File: src/rtl/arith_seq_divider_pkg.sv
// Shared ALU definitions for the sequential divider: the status word layout
// used across the ALU status path and the divider state encoding.
package arith_seq_divider_pkg;

  // Status word width and bit positions (carry, over, zero, sign)
  localparam int STATUS_W = 4;
  localparam int ST_CARRY = 3;
  localparam int ST_OVER  = 2;
  localparam int ST_ZERO  = 1;
  localparam int ST_SIGN  = 0;

  // Divider control states
  typedef enum logic [1:0] {
    IDLE = 2'd0,
    CALC = 2'd1,
    FIX  = 2'd2
  } divState_t;

endpackage

File: src/rtl/arith_seq_divider_if.sv
// Request/result bundle between the execute stage and the sequential divider.
interface arith_seq_divider_if
  import arith_seq_divider_pkg::*;
#(
  parameter int WIDTH = 32
);

  logic                start;
  logic                signed_op;
  logic [WIDTH-1:0]    dividend;
  logic [WIDTH-1:0]    divisor;
  logic                busy;
  logic                done;
  logic [WIDTH-1:0]    quotient;
  logic [WIDTH-1:0]    remainder;
  logic [STATUS_W-1:0] status;

  // The requester drives the operands and watches the results
  modport master (
    output start, signed_op, dividend, divisor,
    input  busy, done, quotient, remainder, status
  );

  // The divider consumes the operands and produces the results
  modport slave (
    input  start, signed_op, dividend, divisor,
    output busy, done, quotient, remainder, status
  );

endinterface

File: src/rtl/arith_seq_divider_step.sv
// One restoring-division iteration: shift the next dividend bit into the
// partial remainder, trial-subtract the divisor and restore on borrow.
module arith_div_step #(
  parameter int WIDTH = 32
) (
  input  logic [WIDTH-1:0] rem_i,
  input  logic             bit_i,
  input  logic [WIDTH-1:0] divisor_i,
  output logic [WIDTH-1:0] rem_o,
  output logic             qbit_o
);

  logic [WIDTH:0] shifted;
  logic [WIDTH:0] divisorExt;

  // The shifted remainder needs WIDTH+1 bits; the compare is the borrow test
  // and, when it succeeds, the true difference always fits back in WIDTH bits
  always_comb begin
    shifted    = {rem_i, bit_i};
    divisorExt = {1'b0, divisor_i};
    qbit_o     = (shifted >= divisorExt);
    rem_o      = qbit_o ? (shifted[WIDTH-1:0] - divisor_i) : shifted[WIDTH-1:0];
  end

endmodule

File: src/rtl/arith_seq_divider.sv
// Multi-cycle restoring divider (DIV/DIVU) with start/done handshake and the
// shared four-bit ALU status word. Latency is WIDTH+1 cycles from acceptance.
module arith_seq_divider
  import arith_seq_divider_pkg::*;
#(
  parameter int WIDTH = 32
) (
  input logic               clock,
  input logic               reset_n,
  arith_seq_divider_if.slave bus
);

  localparam int CW = $clog2(WIDTH);
  localparam logic [WIDTH-1:0] MOST_NEG = {1'b1, {(WIDTH-1){1'b0}}};

  divState_t           state_q, state_d;
  logic [CW-1:0]       count_q, count_d;
  logic [WIDTH-1:0]    dvd_q, dvd_d;
  logic [WIDTH-1:0]    rem_q, rem_d;
  logic [WIDTH-1:0]    dvsMag_q, dvsMag_d;
  logic [WIDTH-1:0]    origDvd_q, origDvd_d;
  logic                signedOp_q, signedOp_d;
  logic                dvdNeg_q, dvdNeg_d;
  logic                dvsNeg_q, dvsNeg_d;
  logic [WIDTH-1:0]    quotient_q, quotient_d;
  logic [WIDTH-1:0]    remainder_q, remainder_d;
  logic [STATUS_W-1:0] status_q, status_d;
  logic                done_q, done_d;

  logic [WIDTH-1:0]    stepRem;
  logic                stepBit;
  logic [WIDTH-1:0]    fixQuot;
  logic [WIDTH-1:0]    fixRem;
  logic [STATUS_W-1:0] fixStatus;

  // dvd_q shifts out dividend bits at the top and takes quotient bits in at the bottom
  arith_div_step #(.WIDTH(WIDTH)) uStep (
    .rem_i     (rem_q),
    .bit_i     (dvd_q[WIDTH-1]),
    .divisor_i (dvsMag_q),
    .rem_o     (stepRem),
    .qbit_o    (stepBit)
  );

  // Sign fixup and special-case overrides applied to the finished magnitudes
  always_comb begin
    fixQuot   = (signedOp_q && (dvdNeg_q ^ dvsNeg_q)) ? -dvd_q : dvd_q;
    fixRem    = (signedOp_q && dvdNeg_q) ? -rem_q : rem_q;
    fixStatus = '0;
    if (dvsMag_q == '0) begin
      fixQuot             = '1;
      fixRem              = origDvd_q;
      fixStatus[ST_CARRY] = 1'b1;
      fixStatus[ST_OVER]  = 1'b1;
    end else if (signedOp_q && (origDvd_q == MOST_NEG) && dvsNeg_q &&
                 (dvsMag_q == WIDTH'(1))) begin
      fixQuot            = MOST_NEG;
      fixRem             = '0;
      fixStatus[ST_OVER] = 1'b1;
    end
    fixStatus[ST_ZERO] = (fixQuot == '0);
    fixStatus[ST_SIGN] = signedOp_q & fixQuot[WIDTH-1];
  end

  // Next-state logic: accept in IDLE, iterate WIDTH times in CALC, publish in FIX
  always_comb begin
    state_d     = state_q;
    count_d     = count_q;
    dvd_d       = dvd_q;
    rem_d       = rem_q;
    dvsMag_d    = dvsMag_q;
    origDvd_d   = origDvd_q;
    signedOp_d  = signedOp_q;
    dvdNeg_d    = dvdNeg_q;
    dvsNeg_d    = dvsNeg_q;
    quotient_d  = quotient_q;
    remainder_d = remainder_q;
    status_d    = status_q;
    done_d      = 1'b0;
    case (state_q)
      IDLE: begin
        if (bus.start) begin
          signedOp_d = bus.signed_op;
          dvdNeg_d   = bus.signed_op & bus.dividend[WIDTH-1];
          dvsNeg_d   = bus.signed_op & bus.divisor[WIDTH-1];
          origDvd_d  = bus.dividend;
          dvd_d      = (bus.signed_op && bus.dividend[WIDTH-1]) ? -bus.dividend : bus.dividend;
          dvsMag_d   = (bus.signed_op && bus.divisor[WIDTH-1]) ? -bus.divisor : bus.divisor;
          rem_d      = '0;
          count_d    = CW'(WIDTH - 1);
          state_d    = CALC;
        end
      end
      CALC: begin
        rem_d = stepRem;
        dvd_d = {dvd_q[WIDTH-2:0], stepBit};
        if (count_q == '0) begin
          state_d = FIX;
        end else begin
          count_d = count_q - 1'b1;
        end
      end
      FIX: begin
        quotient_d  = fixQuot;
        remainder_d = fixRem;
        status_d    = fixStatus;
        done_d      = 1'b1;
        state_d     = IDLE;
      end
      default: state_d = IDLE;
    endcase
  end

  // State and datapath registers with asynchronous abort to the reset values
  always_ff @(posedge clock or negedge reset_n) begin
    if (!reset_n) begin
      state_q     <= IDLE;
      count_q     <= '0;
      dvd_q       <= '0;
      rem_q       <= '0;
      dvsMag_q    <= '0;
      origDvd_q   <= '0;
      signedOp_q  <= 1'b0;
      dvdNeg_q    <= 1'b0;
      dvsNeg_q    <= 1'b0;
      quotient_q  <= '0;
      remainder_q <= '0;
      status_q    <= '0;
      done_q      <= 1'b0;
    end else begin
      state_q     <= state_d;
      count_q     <= count_d;
      dvd_q       <= dvd_d;
      rem_q       <= rem_d;
      dvsMag_q    <= dvsMag_d;
      origDvd_q   <= origDvd_d;
      signedOp_q  <= signedOp_d;
      dvdNeg_q    <= dvdNeg_d;
      dvsNeg_q    <= dvsNeg_d;
      quotient_q  <= quotient_d;
      remainder_q <= remainder_d;
      status_q    <= status_d;
      done_q      <= done_d;
    end
  end

  assign bus.busy      = (state_q != IDLE);
  assign bus.done      = done_q;
  assign bus.quotient  = quotient_q;
  assign bus.remainder = remainder_q;
  assign bus.status    = status_q;

endmodule

File: src/flat_wrapper.sv
// flat-port wrapper written by rule: the top's interface ports become plain ports
module arith_seq_divider_flat import arith_seq_divider_pkg::*;
#(
  parameter int WIDTH = 32
)
  (clock, reset_n, bus_start, bus_signed_op, bus_dividend, bus_divisor, bus_busy, bus_done, bus_quotient, bus_remainder, bus_status);
  arith_seq_divider_if #(.WIDTH(WIDTH)) bus_i ();
  input logic clock;
  input logic reset_n;
  input wire logic [$bits(bus_i.start)-1:0] bus_start;
  input wire logic [$bits(bus_i.signed_op)-1:0] bus_signed_op;
  input wire logic [$bits(bus_i.dividend)-1:0] bus_dividend;
  input wire logic [$bits(bus_i.divisor)-1:0] bus_divisor;
  output wire logic [$bits(bus_i.busy)-1:0] bus_busy;
  output wire logic [$bits(bus_i.done)-1:0] bus_done;
  output wire logic [$bits(bus_i.quotient)-1:0] bus_quotient;
  output wire logic [$bits(bus_i.remainder)-1:0] bus_remainder;
  output wire logic [$bits(bus_i.status)-1:0] bus_status;
  assign bus_i.start = bus_start;
  assign bus_i.signed_op = bus_signed_op;
  assign bus_i.dividend = bus_dividend;
  assign bus_i.divisor = bus_divisor;
  assign bus_busy = bus_i.busy;
  assign bus_done = bus_i.done;
  assign bus_quotient = bus_i.quotient;
  assign bus_remainder = bus_i.remainder;
  assign bus_status = bus_i.status;
  arith_seq_divider #(.WIDTH(WIDTH)) u_core (.clock(clock), .reset_n(reset_n), .bus(bus_i));
endmodule
File: config.mk
export PLATFORM = asap7
export DESIGN_NAME = arith_seq_divider_flat
export DESIGN_NICKNAME = d
export VERILOG_FILES = /design/src/rtl/arith_seq_divider_pkg.sv /design/src/rtl/arith_seq_divider_if.sv /design/src/rtl/arith_seq_divider_step.sv /design/src/rtl/arith_seq_divider.sv /design/src/flat_wrapper.sv
export SDC_FILE = /design/constraint.sdc
export NUM_CORES = 1
export LEC_CHECK = 0
export BUFFER_PORTS_ARGS = -buffer_cell BUFx2_ASAP7_75t_R
export CAP_MARGIN = 20
export CELL_PAD_IN_SITES_DETAIL_PLACEMENT = 1
export CELL_PAD_IN_SITES_GLOBAL_PLACEMENT = 2
export CORE_MARGIN = 1
export CORE_UTILIZATION = 41
export CORNER = TC
export DETAILED_ROUTE_END_ITERATION = 12
export PLACE_DENSITY = 0.89
export SKIP_LAST_GASP = 1
export SLEW_MARGIN = 20
export SYNTH_ARGS = -nofsm -noshare
export SYNTH_HDL_FRONTEND = slang
export SYNTH_SLANG_ARGS = --single-unit
export TNS_END_PERCENT = 50
File: constraint.sdc
# times in ps, capacitances in fF
create_clock -name clock -period 600 [get_ports clock]
set_clock_uncertainty 5 [all_clocks]
set_input_delay 150 -clock clock [delete_from_list [all_inputs] [get_ports clock]]
set_output_delay 150 -clock clock [all_outputs]
set_load 1 [all_outputs]
==> impl_metrics.env, run 1 <==
export IMPL_fp_dieH_um=25.55
export IMPL_period_needed_ps=516.3
export IMPL_yosys_warnings=1
export IMPL_drc_errors=0
export IMPL_ys_top_cells_by_area="DFFASRHQNx1 (34%), XNOR2x2 (9.2%), AO21x1 (6.2%)"
export IMPL_rsz0062_at_grt="no"
export IMPL_track_usage_pct=11.28
export IMPL_die_area_um2=653.0
export IMPL_cts_tree="done"
export IMPL_gr_usage_m4_pct=2.335
export IMPL_cp_required_ps=671
export IMPL_final_max_slew_viol_count=0
export IMPL_area_delta_synth_final_pct=11.42
export IMPL_place_inst=2132
export IMPL_antenna_diode_count=0
export IMPL_vdd_ir_drop_max_v=0.003887
export IMPL_ys_seq_elements=207
export IMPL_syn_area_um2=227.5
export IMPL_synth_top_cell_area_share_pct=34.50
export IMPL_ios=138
export IMPL_clock_latency_ps=85
export IMPL_hold_buffers=0
export IMPL_vias=17620
export IMPL_portBuffers=137
export IMPL_fill_cells=3523
export IMPL_numClockSinks=207
export IMPL_wirelength_um=6230
export IMPL_leakage_nw=185.7
export IMPL_htree_levels=1
export IMPL_multi_input_area_um2=132.9
export IMPL_setup_viol_count_final=0
export IMPL_power_mw=3.236
export IMPL_grt_start_max_net_pins=96
export IMPL_placed_area_um2=247.1
export IMPL_syn_avg_cell_area_um2=0.1345
export IMPL_path_clk_slew_ps=17
export IMPL_cts_resized=0
export IMPL_clockRootBuffer="BUFx8"
export IMPL_stdcell_area_um2=253.4
export IMPL_core_um2=545.4
export IMPL_gr_usage_m3_pct=22.15
export IMPL_ant_nets=0
export IMPL_fin_tns_setup_ps=0
export IMPL_drt_pass1_iterations=6
export IMPL_dpl_hpwl_um=4925
export IMPL_ys_flop_type="DFFASRHQNx1"
export IMPL_tightest_slew_ps=215.6
export IMPL_cts_setup_buffers=0
export IMPL_grt_pass1_vias=15650
export IMPL_hold_class="reg2reg"
export IMPL_hold_viol_final=0
export IMPL_syn_inst=1691
export IMPL_fp_dieW_um=25.55
export IMPL_start_util_pct=41.70
export IMPL_crit_path_end_kind="register"
export IMPL_finalCritPeriodShare_pct=86.05
export IMPL_yosysSeqAreaShare_pct=34.50
export IMPL_worstSetupStartpointType="register"
export IMPL_grt_pass1_wl_um=9253
export IMPL_synth_most_common_cell="DFFASRHQNx1"
export IMPL_busiest_layer="M2"
export IMPL_synthArstFlopShare_pct=100.0
export IMPL_numCtsBuffers=14
export IMPL_p_per_area_nw_per_um2=12770
export IMPL_ys_types=43
export IMPL_drt_initial_drc_count=517
export IMPL_cp_max_fo=22
export IMPL_vias_per_cell=8.166
export IMPL_status="finished clean"
export IMPL_maxCapViolCount=0
export IMPL_final_cells=2158
export IMPL_seqCellArea_um2=78.47
export IMPL_grt_ovfl_total=0
export IMPL_cp_data_arrival_time_ps=587
export IMPL_fp_row_count=86
export IMPL_place_congestion=0.6201
export IMPL_drive_gt1_share_pct=34.79
export IMPL_fmax_mhz=1937
export IMPL_wire_per_inst_um=2.887
export IMPL_path_class="reg2reg"
export IMPL_nNetsFinal=2047
export IMPL_ys_top_cells_by_count="DFFASRHQNx1 (207), AO21x1 (160), INVx1 (151)"
export IMPL_yosysTopAreaCell="DFFASRHQNx1"
export IMPL_cts_buffer_depth=3
export IMPL_grt_use_m2_pct=28.97
export IMPL_relSlewSlack_pct=32.63
==> stage by stage <==
stage	utilization [%]	hold slack [ps]	setup WS (ps)
5_1_grt	46.46	48.64	74.06
2_1_floorplan	-	49.76	37.35
3_5_place_dp	45.30	52.52	15.14
4_1_cts	46.30	52.06	90.18
6_report	46.46	51.83	83.69
3_3_place_gp	45.30	51.85	17.33
==> layout make-up <==
type | count | area share (%)
clock buffers | 18 | 1.852
flip-flops and latches | 207 | 30.96
multi-input cells | 1203 | 52.44
tie cells | 207 | 3.573
well taps | 172 | 1.979
repair buffers | 193 | 6.259
inverters | 152 | 2.635
clock inverters | 6 | 0.2992
==> worst max-delay path: stages, from the launching register on <==
cell and delay, ps:
DFFASRHQNx1 85, AND4x1 39, AND5x1 43, AND4x1 47, AND3x1 71, BUFx6f 43
INVx1 30, AND3x1 79, AO221x1 52
==> kinds of logic (layout without fill, tap and decap cells) <==
group                    after synthesis  after routing  synth area share, %
other                                  1            207              0.01923
adder cells (fa/ha/maj)               27             27                1.590
AO/OA/AOI/OAI                        504            504                24.57
AND/OR/NAND/NOR                      506            506                20.56
XOR/XNOR                             166            166                11.71
flip-flops                           207            207                34.50
buffers and inverters                280            369                7.057
==> layer usage <==
layer  wire length [µm]  part of all wire (%)  vias up
M1                    -                     -     6248
M2                 2499                    40    10170
M3                 2943                    47     1080
M4                  664                    11      118
M5                  122                   2.0        2
M6                    0                     0        2
M7                    0                     0        -
==> power by group <==
group | switching (mW) | internal [mW] | leakage [nW]
sequential | 0.264 | 0.640 | 34.1
clock | 0.159 | 0.168 | 7.88
combinational | 0.959 | 1.05 | 144
==> layout by cell type, fill, tap and decap left out, types with 65 or more instances in the layout <==
master       count
TIEHIx1        207
BUFx2          138
NAND2x1         71
OA21x2          98
DFFASRHQNx1    207
AO21x1         160
XNOR2x2        131
INVx1          150
OR3x1           92
OAI21x1         65
AND2x2          79
==> registers in the layout (all words and copies together), names as in the netlist <==
register and flops:
u_core.bus.done 1, u_core.bus.quotient 32, u_core.bus.remainder 32, u_core.bus.status 4, u_core.count_q 5, u_core.dvdNeg_q 1, u_core.dvd_q 32, u_core.dvsMag_q 32
u_core.dvsNeg_q 1, u_core.origDvd_q 32, u_core.rem_q 32, u_core.signedOp_q 1, u_core.state_q 2
==> worst paths after layout <==
check	startpoint	endpoint	slack, ps	cells past startpoint
setup / recovery	u_core.dvsMag_q[10]	u_core.bus.remainder[17]	84	8
hold / removal	u_core.bus.quotient[23]	u_core.bus.quotient[23]	52	1
setup reg to reg	u_core.dvsMag_q[10]	u_core.bus.remainder[17]	84	8
hold reg to reg	u_core.bus.quotient[23]	u_core.bus.quotient[23]	52	1
max in group asynchronous	reset_n	u_core.dvd_q[9]	386	3
min in group asynchronous	reset_n	u_core.origDvd_q[22]	54	1
No activity file was read; power rests on OpenSTA's default activity.
==> run 2: changes to the inputs <==
--- a/config.mk
+++ b/config.mk
@@ -9,11 +9,12 @@
 export CAP_MARGIN = 20
 export CELL_PAD_IN_SITES_DETAIL_PLACEMENT = 1
 export CELL_PAD_IN_SITES_GLOBAL_PLACEMENT = 2
-export CORE_MARGIN = 1
-export CORE_UTILIZATION = 41
+export CORE_MARGIN = 0.75
+export CORE_UTILIZATION = 42
 export CORNER = TC
+export CTS_BUF_LIST = BUFx2_ASAP7_75t_R
 export DETAILED_ROUTE_END_ITERATION = 12
-export PLACE_DENSITY = 0.89
+export PLACE_DENSITY = 0.91
 export SKIP_LAST_GASP = 1
 export SLEW_MARGIN = 20
 export SYNTH_ARGS = -nofsm -noshare
==> impl_metrics.env, run 2 (synthesis results as in run 1) <==
export IMPL_wire_per_inst_um=2.806
export IMPL_vias_per_cell=8.078
export IMPL_p_switching_mw=1.369
export IMPL_start_util_pct=42.68
export IMPL_grt_start_max_net_pins=131
export IMPL_crit_path_end_kind="register"
export IMPL_worst_path_largest_cell_delay_ps=87
export IMPL_hold_class="in2async"
export IMPL_drt_pass1_iterations=5
export IMPL_cp_required_ps=676
export IMPL_period_needed_ps=512.5
export IMPL_fmax_mhz=1951
export IMPL_vias=17740
export IMPL_die_area_um2=613.6
export IMPL_reg2reg_from="u_core.rem_q[2]"
export IMPL_ant_nets=0
export IMPL_path_class="reg2reg"
export IMPL_drc_errors=0
export IMPL_vdd_ir_drop_max_v=0.002743
export IMPL_crit_cells=10
export IMPL_path_cells="AND3x1 > AND3x1 > AND5x1 > AND4x1 > AND5x2 > AND4x2 > AND4x1 > NOR2x1 > XNOR2x2 > AO221x1"
export IMPL_worstSetupStartpointType="register"
export IMPL_critPathLaunch="u_core.rem_q[2]"
export IMPL_tightest_slew_ps=227.5
export IMPL_cpLargestDelayFamily="simple AND/OR/NAND/NOR gates"
export IMPL_rrSetupSlack_ps=88
export IMPL_hold_viol_final=0
export IMPL_p_seq_share_pct=28.7
export IMPL_fp_row_count=85
export IMPL_grt_ovfl_total=0
export IMPL_cp_data_arrival_time_ps=589
export IMPL_cts_tree="done"
export IMPL_numCtsBuffers=40
export IMPL_clockRootBuffer="BUFx2"
export IMPL_final_max_slew_viol_count=0
export IMPL_leakage_nw=182.8
export IMPL_m2_length_um=2432
export IMPL_critPathBufInv=0
export IMPL_place_congestion=0.5897
export IMPL_dpl_hpwl_um=4815
export IMPL_cp_max_fo=7
export IMPL_fp_dieH_um=24.77
export IMPL_portBuffers=137
export IMPL_crit_end="u_core.bus.remainder[30]"
export IMPL_grt_pass1_wl_um=9241
export IMPL_wl_m4_um=739
export IMPL_area_delta_synth_final_pct=10.92
export IMPL_htree_levels=2
export IMPL_clock_latency_ps=103
export IMPL_finalCritPeriodShare_pct=85.41
export IMPL_relSlewSlack_pct=28.90
export IMPL_fill_cells=3562
export IMPL_wirelength_um=6163
export IMPL_core_um2=532.9
export IMPL_p_per_area_nw_per_um2=12480
export IMPL_worstRegToRegCells=10
export IMPL_setup_viol_count_final=0
export IMPL_placed_area_um2=247.0
export IMPL_power_mw=3.149
export IMPL_fin_tns_setup_ps=0
export IMPL_cts_setup_buffers=0
export IMPL_clockPowerShare_pct=8.1
export IMPL_place_inst=2129
export IMPL_grt_pass1_vias=16040
export IMPL_r2r_end="u_core.bus.remainder[30]"
export IMPL_switching_share_pct=43.48
export IMPL_hold_buffers=0
export IMPL_numClockSinks=207
export IMPL_pwr_share_comb_pct=63.2
export IMPL_track_usage_pct=11.97
export IMPL_stdcell_area_um2=252.3
export IMPL_drt_initial_drc_count=565
export IMPL_antenna_diode_count=0
export IMPL_ios=138
export IMPL_path_clk_slew_ps=24
export IMPL_rsz0062_at_grt="no"
export IMPL_nNetsFinal=2072
export IMPL_drive_gt1_share_pct=36.08
export IMPL_status="finished clean"
export IMPL_cp_slowest_cell="DFFASRHQNx1"
export IMPL_cts_buffer_depth=3
export IMPL_maxCapViolCount=0
export IMPL_fp_dieW_um=24.77
export IMPL_internal_power_mw=1.780
export IMPL_most_common_layout_cells="DFFASRHQNx1 (207), TIEHIx1 (207), BUFx2 (196)"
export IMPL_final_cells=2196
export IMPL_cts_resized=0
export IMPL_dr_wl_m3_um=2858
-- run 2: worst register-to-register path: cells and delay by family, from the launching register on --
| family | cells | stage delay (ps) |
|---|---|---|
| compound gates | 1 | 23 |
| flops | 1 | 87 |
| xor+xnor | 1 | 34 |
| simple gates | 8 | 344 |
-- run 2: worst min-delay path by stage --
stage                            startpoint                       to  slack [ps]  cells past startpoint
floorplan              u_core.bus.status[0]     u_core.bus.status[0]          50                      1
global placement    u_core.bus.quotient[30]  u_core.bus.quotient[30]          52                      1
detailed placement  u_core.bus.quotient[30]  u_core.bus.quotient[30]          53                      1
CTS                                 reset_n         u_core.dvd_q[20]          31                      1
global route                        reset_n         u_core.dvd_q[20]          25                      1
finish                              reset_n         u_core.dvd_q[20]          38                      1
-- run 2: power groups by stage --
| stage | sequential [mW] | clock, mW | combinational, mW |
|---|---|---|---|
| 6_report | 0.905 | 0.255 | 1.99 |
| 5_1_grt | 0.917 | 0.276 | 2.08 |
| 4_1_cts | 0.899 | 0.258 | 1.99 |
| 3_5_place_dp | 0.911 | 0 | 1.98 |
| 3_3_place_gp | 0.906 | 0 | 1.95 |
| 2_1_floorplan | 0.792 | 0 | 1.79 |
-- run 2: final cells by class --
type	instances	area [µm²]	share of cell area, %
clock buffer	60	4.374	1.734
clock inverter	5	0.3353	0.1329
inverter	152	6.678	2.647
multi-input combinational	1203	132.9	52.67
sequential	207	78.47	31.10
tap	170	4.957	1.965
tie	207	9.054	3.589
timing repair buffer	192	15.54	6.160
-- run 2: metrics by stage --
step / hold slack [ps] / setup WS (ps) / util [%]
6_report: 37.91 / 87.54 / 47.35
5_1_grt: 24.77 / 77.79 / 47.35
4_1_cts: 31.23 / 89.76 / 47.23
3_5_place_dp: 52.79 / 19.14 / 46.34
3_3_place_gp: 52.32 / 27.58 / 46.34
2_1_floorplan: 49.76 / 37.35 / -
-- run 2: routing by layer --
layer  GRT usage [%]  share of wire (%)  vias to the layer above
M2             30.21                 39                    10080
M4             3.553                 12                      145
M5             1.974                2.0                        2
M3             22.79                 46                     1195
M1                 -                  -                     6314
M7           0.05473              0.049                        -
M6           0.05181              0.032                        2
==> run 3: changes to the inputs <==
--- a/config.mk
+++ b/config.mk
@@ -9,6 +9,7 @@
 export CAP_MARGIN = 20
 export CELL_PAD_IN_SITES_DETAIL_PLACEMENT = 1
 export CELL_PAD_IN_SITES_GLOBAL_PLACEMENT = 2
+export CORE_ASPECT_RATIO = 1.4
 export CORE_MARGIN = 0.75
 export CORE_UTILIZATION = 42
 export CORNER = TC
==> constraint.sdc (replaced) <==
# times in ps, capacitances in fF
create_clock -name clock -period 550 [get_ports clock]
set_clock_uncertainty 5 [all_clocks]
set_input_delay 137.5 -clock clock [delete_from_list [all_inputs] [get_ports clock]]
set_output_delay 137.5 -clock clock [all_outputs]
set_load 1 [all_outputs]
==> impl_metrics.env, run 3 (synthesis results as in run 1) <==
export IMPL_status="finished clean"
export IMPL_clock_latency_ps=104
export IMPL_core_um2=536.0
export IMPL_cp_required_ps=627
export IMPL_rsz0062_at_grt="no"
export IMPL_start_util_pct=42.44
export IMPL_fp_dieW_um=21.17
export IMPL_fp_row_count=101
export IMPL_wirelength_um=6165
export IMPL_dpl_hpwl_um=4916
export IMPL_p_per_area_nw_per_um2=13450
export IMPL_area_delta_synth_final_pct=11.84
export IMPL_crit_path_end_kind="register"
export IMPL_drt_pass1_iterations=4
export IMPL_grt_pass1_vias=16360
export IMPL_hold_class="in2async"
export IMPL_p_seq_share_pct=28.2
export IMPL_maxCapViolCount=0
export IMPL_cts_resized=0
export IMPL_ant_nets=0
export IMPL_power_mw=3.422
export IMPL_cts_buffer_depth=3
export IMPL_cts_setup_buffers=0
export IMPL_most_common_layout_cells="DFFASRHQNx1 (207), TIEHIx1 (207), BUFx2 (187)"
export IMPL_antenna_diode_count=0
export IMPL_internal_power_mw=1.942
export IMPL_worstSetupStartpointType="register"
export IMPL_leakage_nw=183.2
export IMPL_track_usage_pct=11.97
export IMPL_hold_buffers=0
export IMPL_cp_data_arrival_time_ps=582
export IMPL_portBuffers=137
export IMPL_placed_area_um2=249.9
export IMPL_grt_start_max_net_pins=70
export IMPL_path_clk_slew_ps=29
export IMPL_setup_viol_count_final=0
export IMPL_clockPowerShare_pct=7.9
export IMPL_cp_max_fo=7
export IMPL_drt_initial_drc_count=405
export IMPL_numClockSinks=207
export IMPL_switching_share_pct=43.24
export IMPL_clockRootBuffer="BUFx2"
export IMPL_p_switching_mw=1.480
export IMPL_finalCritPeriodShare_pct=91.94
export IMPL_vias_per_cell=7.698
export IMPL_die_area_um2=614.6
export IMPL_hold_viol_final=0
export IMPL_period_needed_ps=505.7
export IMPL_vias=17290
export IMPL_numCtsBuffers=38
export IMPL_ios=138
export IMPL_htree_levels=2
export IMPL_relSlewSlack_pct=31.97
export IMPL_drc_errors=0
export IMPL_wire_per_inst_um=2.745
export IMPL_final_max_slew_viol_count=0
export IMPL_path_class="reg2reg"
export IMPL_vdd_ir_drop_max_v=0.003463
export IMPL_place_congestion=0.6300
export IMPL_pwr_share_comb_pct=63.9
export IMPL_drive_gt1_share_pct=36.64
export IMPL_final_util_pct=47.46
export IMPL_dp_slack_ps=-33.74
export IMPL_cts_tree="done"
export IMPL_fp_dieH_um=29.04
export IMPL_nNetsFinal=2089
export IMPL_stdcell_area_um2=254.4
export IMPL_fmax_mhz=1977
export IMPL_grt_pass1_wl_um=9218
export IMPL_grt_ovfl_total=0
export IMPL_fin_ws_ps=44.30
export IMPL_tightest_slew_ps=217.7
==> run 3: cell count changes in the layout (fill, tap and decap cells not counted), sizes merged <==
cell and change:
INV +8, BUF +10
==> run 3: worst paths after layout <==
kind                                         start                       end  slack [ps]  depth (start not counted)
max                                u_core.rem_q[2]  u_core.bus.remainder[30]          44                         10
min                                        reset_n   u_core.bus.quotient[24]          38                          1
max reg2reg                        u_core.rem_q[2]  u_core.bus.remainder[30]          44                         10
min reg2reg                u_core.bus.quotient[15]   u_core.bus.quotient[15]          51                          1
max in group asynchronous                  reset_n          u_core.rem_q[14]         378                          2
min in group clock         u_core.bus.quotient[15]   u_core.bus.quotient[15]          51                          1
==> run 3: worst max-delay path, cell delays in order, from the launching register on <==
cell and delay, ps:
DFFASRHQNx1 86, AND3x1 41, AND3x1 39, AND5x1 52, AND4x1 44, AND5x2 54, AND4x2 49, AND4x1 40
NOR2x1 14, XNOR2x2 34, AO221x1 24
==> run 3: power by group through the flow <==
| stage | Sequential [mW] | Clock [mW] | Combinational (mW) |
|---|---|---|---|
| after CTS | 0.964 | 0.273 | 2.18 |
| after global routing | 0.982 | 0.291 | 2.27 |
| after detailed placement | 0.978 | 0 | 2.17 |
| after global placement | 0.974 | 0 | 2.14 |
| after floorplan | 0.864 | 0 | 1.95 |
| final | 0.966 | 0.270 | 2.18 |
==> run 3: final cells by class <==
cell class	count	area [µm²]
inverter	152	6.678
tap	202	5.890
timing repair buffer	211	16.91
tie	207	9.054
multi-input combinational	1203	132.9
clock inverter	13	0.7727
fill	3559	281.6
clock buffer	51	3.718
sequential	207	78.47
==> run 3: metal layers <==
layer  vias up  wire length (µm)  GRT usage, %
M1        6348                 -             -
M2        9875              1943         22.77
M3         917              3473         28.75
M4         149               490         2.475
M5           0               257         3.603
M6           0                 0             0
M7           -                 0             0
==> run 3: per-stage QoR <==
stage / cells / TNS [ps] / hold slack [ps]
floorplan: 1897 / 0 / 49.76
global placement: 2182 / -139.4 / 51.77
detailed placement: 2182 / -174.3 / 52.44
CTS: 2246 / 0 / 35.20
global route: 2246 / 0 / 24.60
finish: 2246 / 0 / 38.37
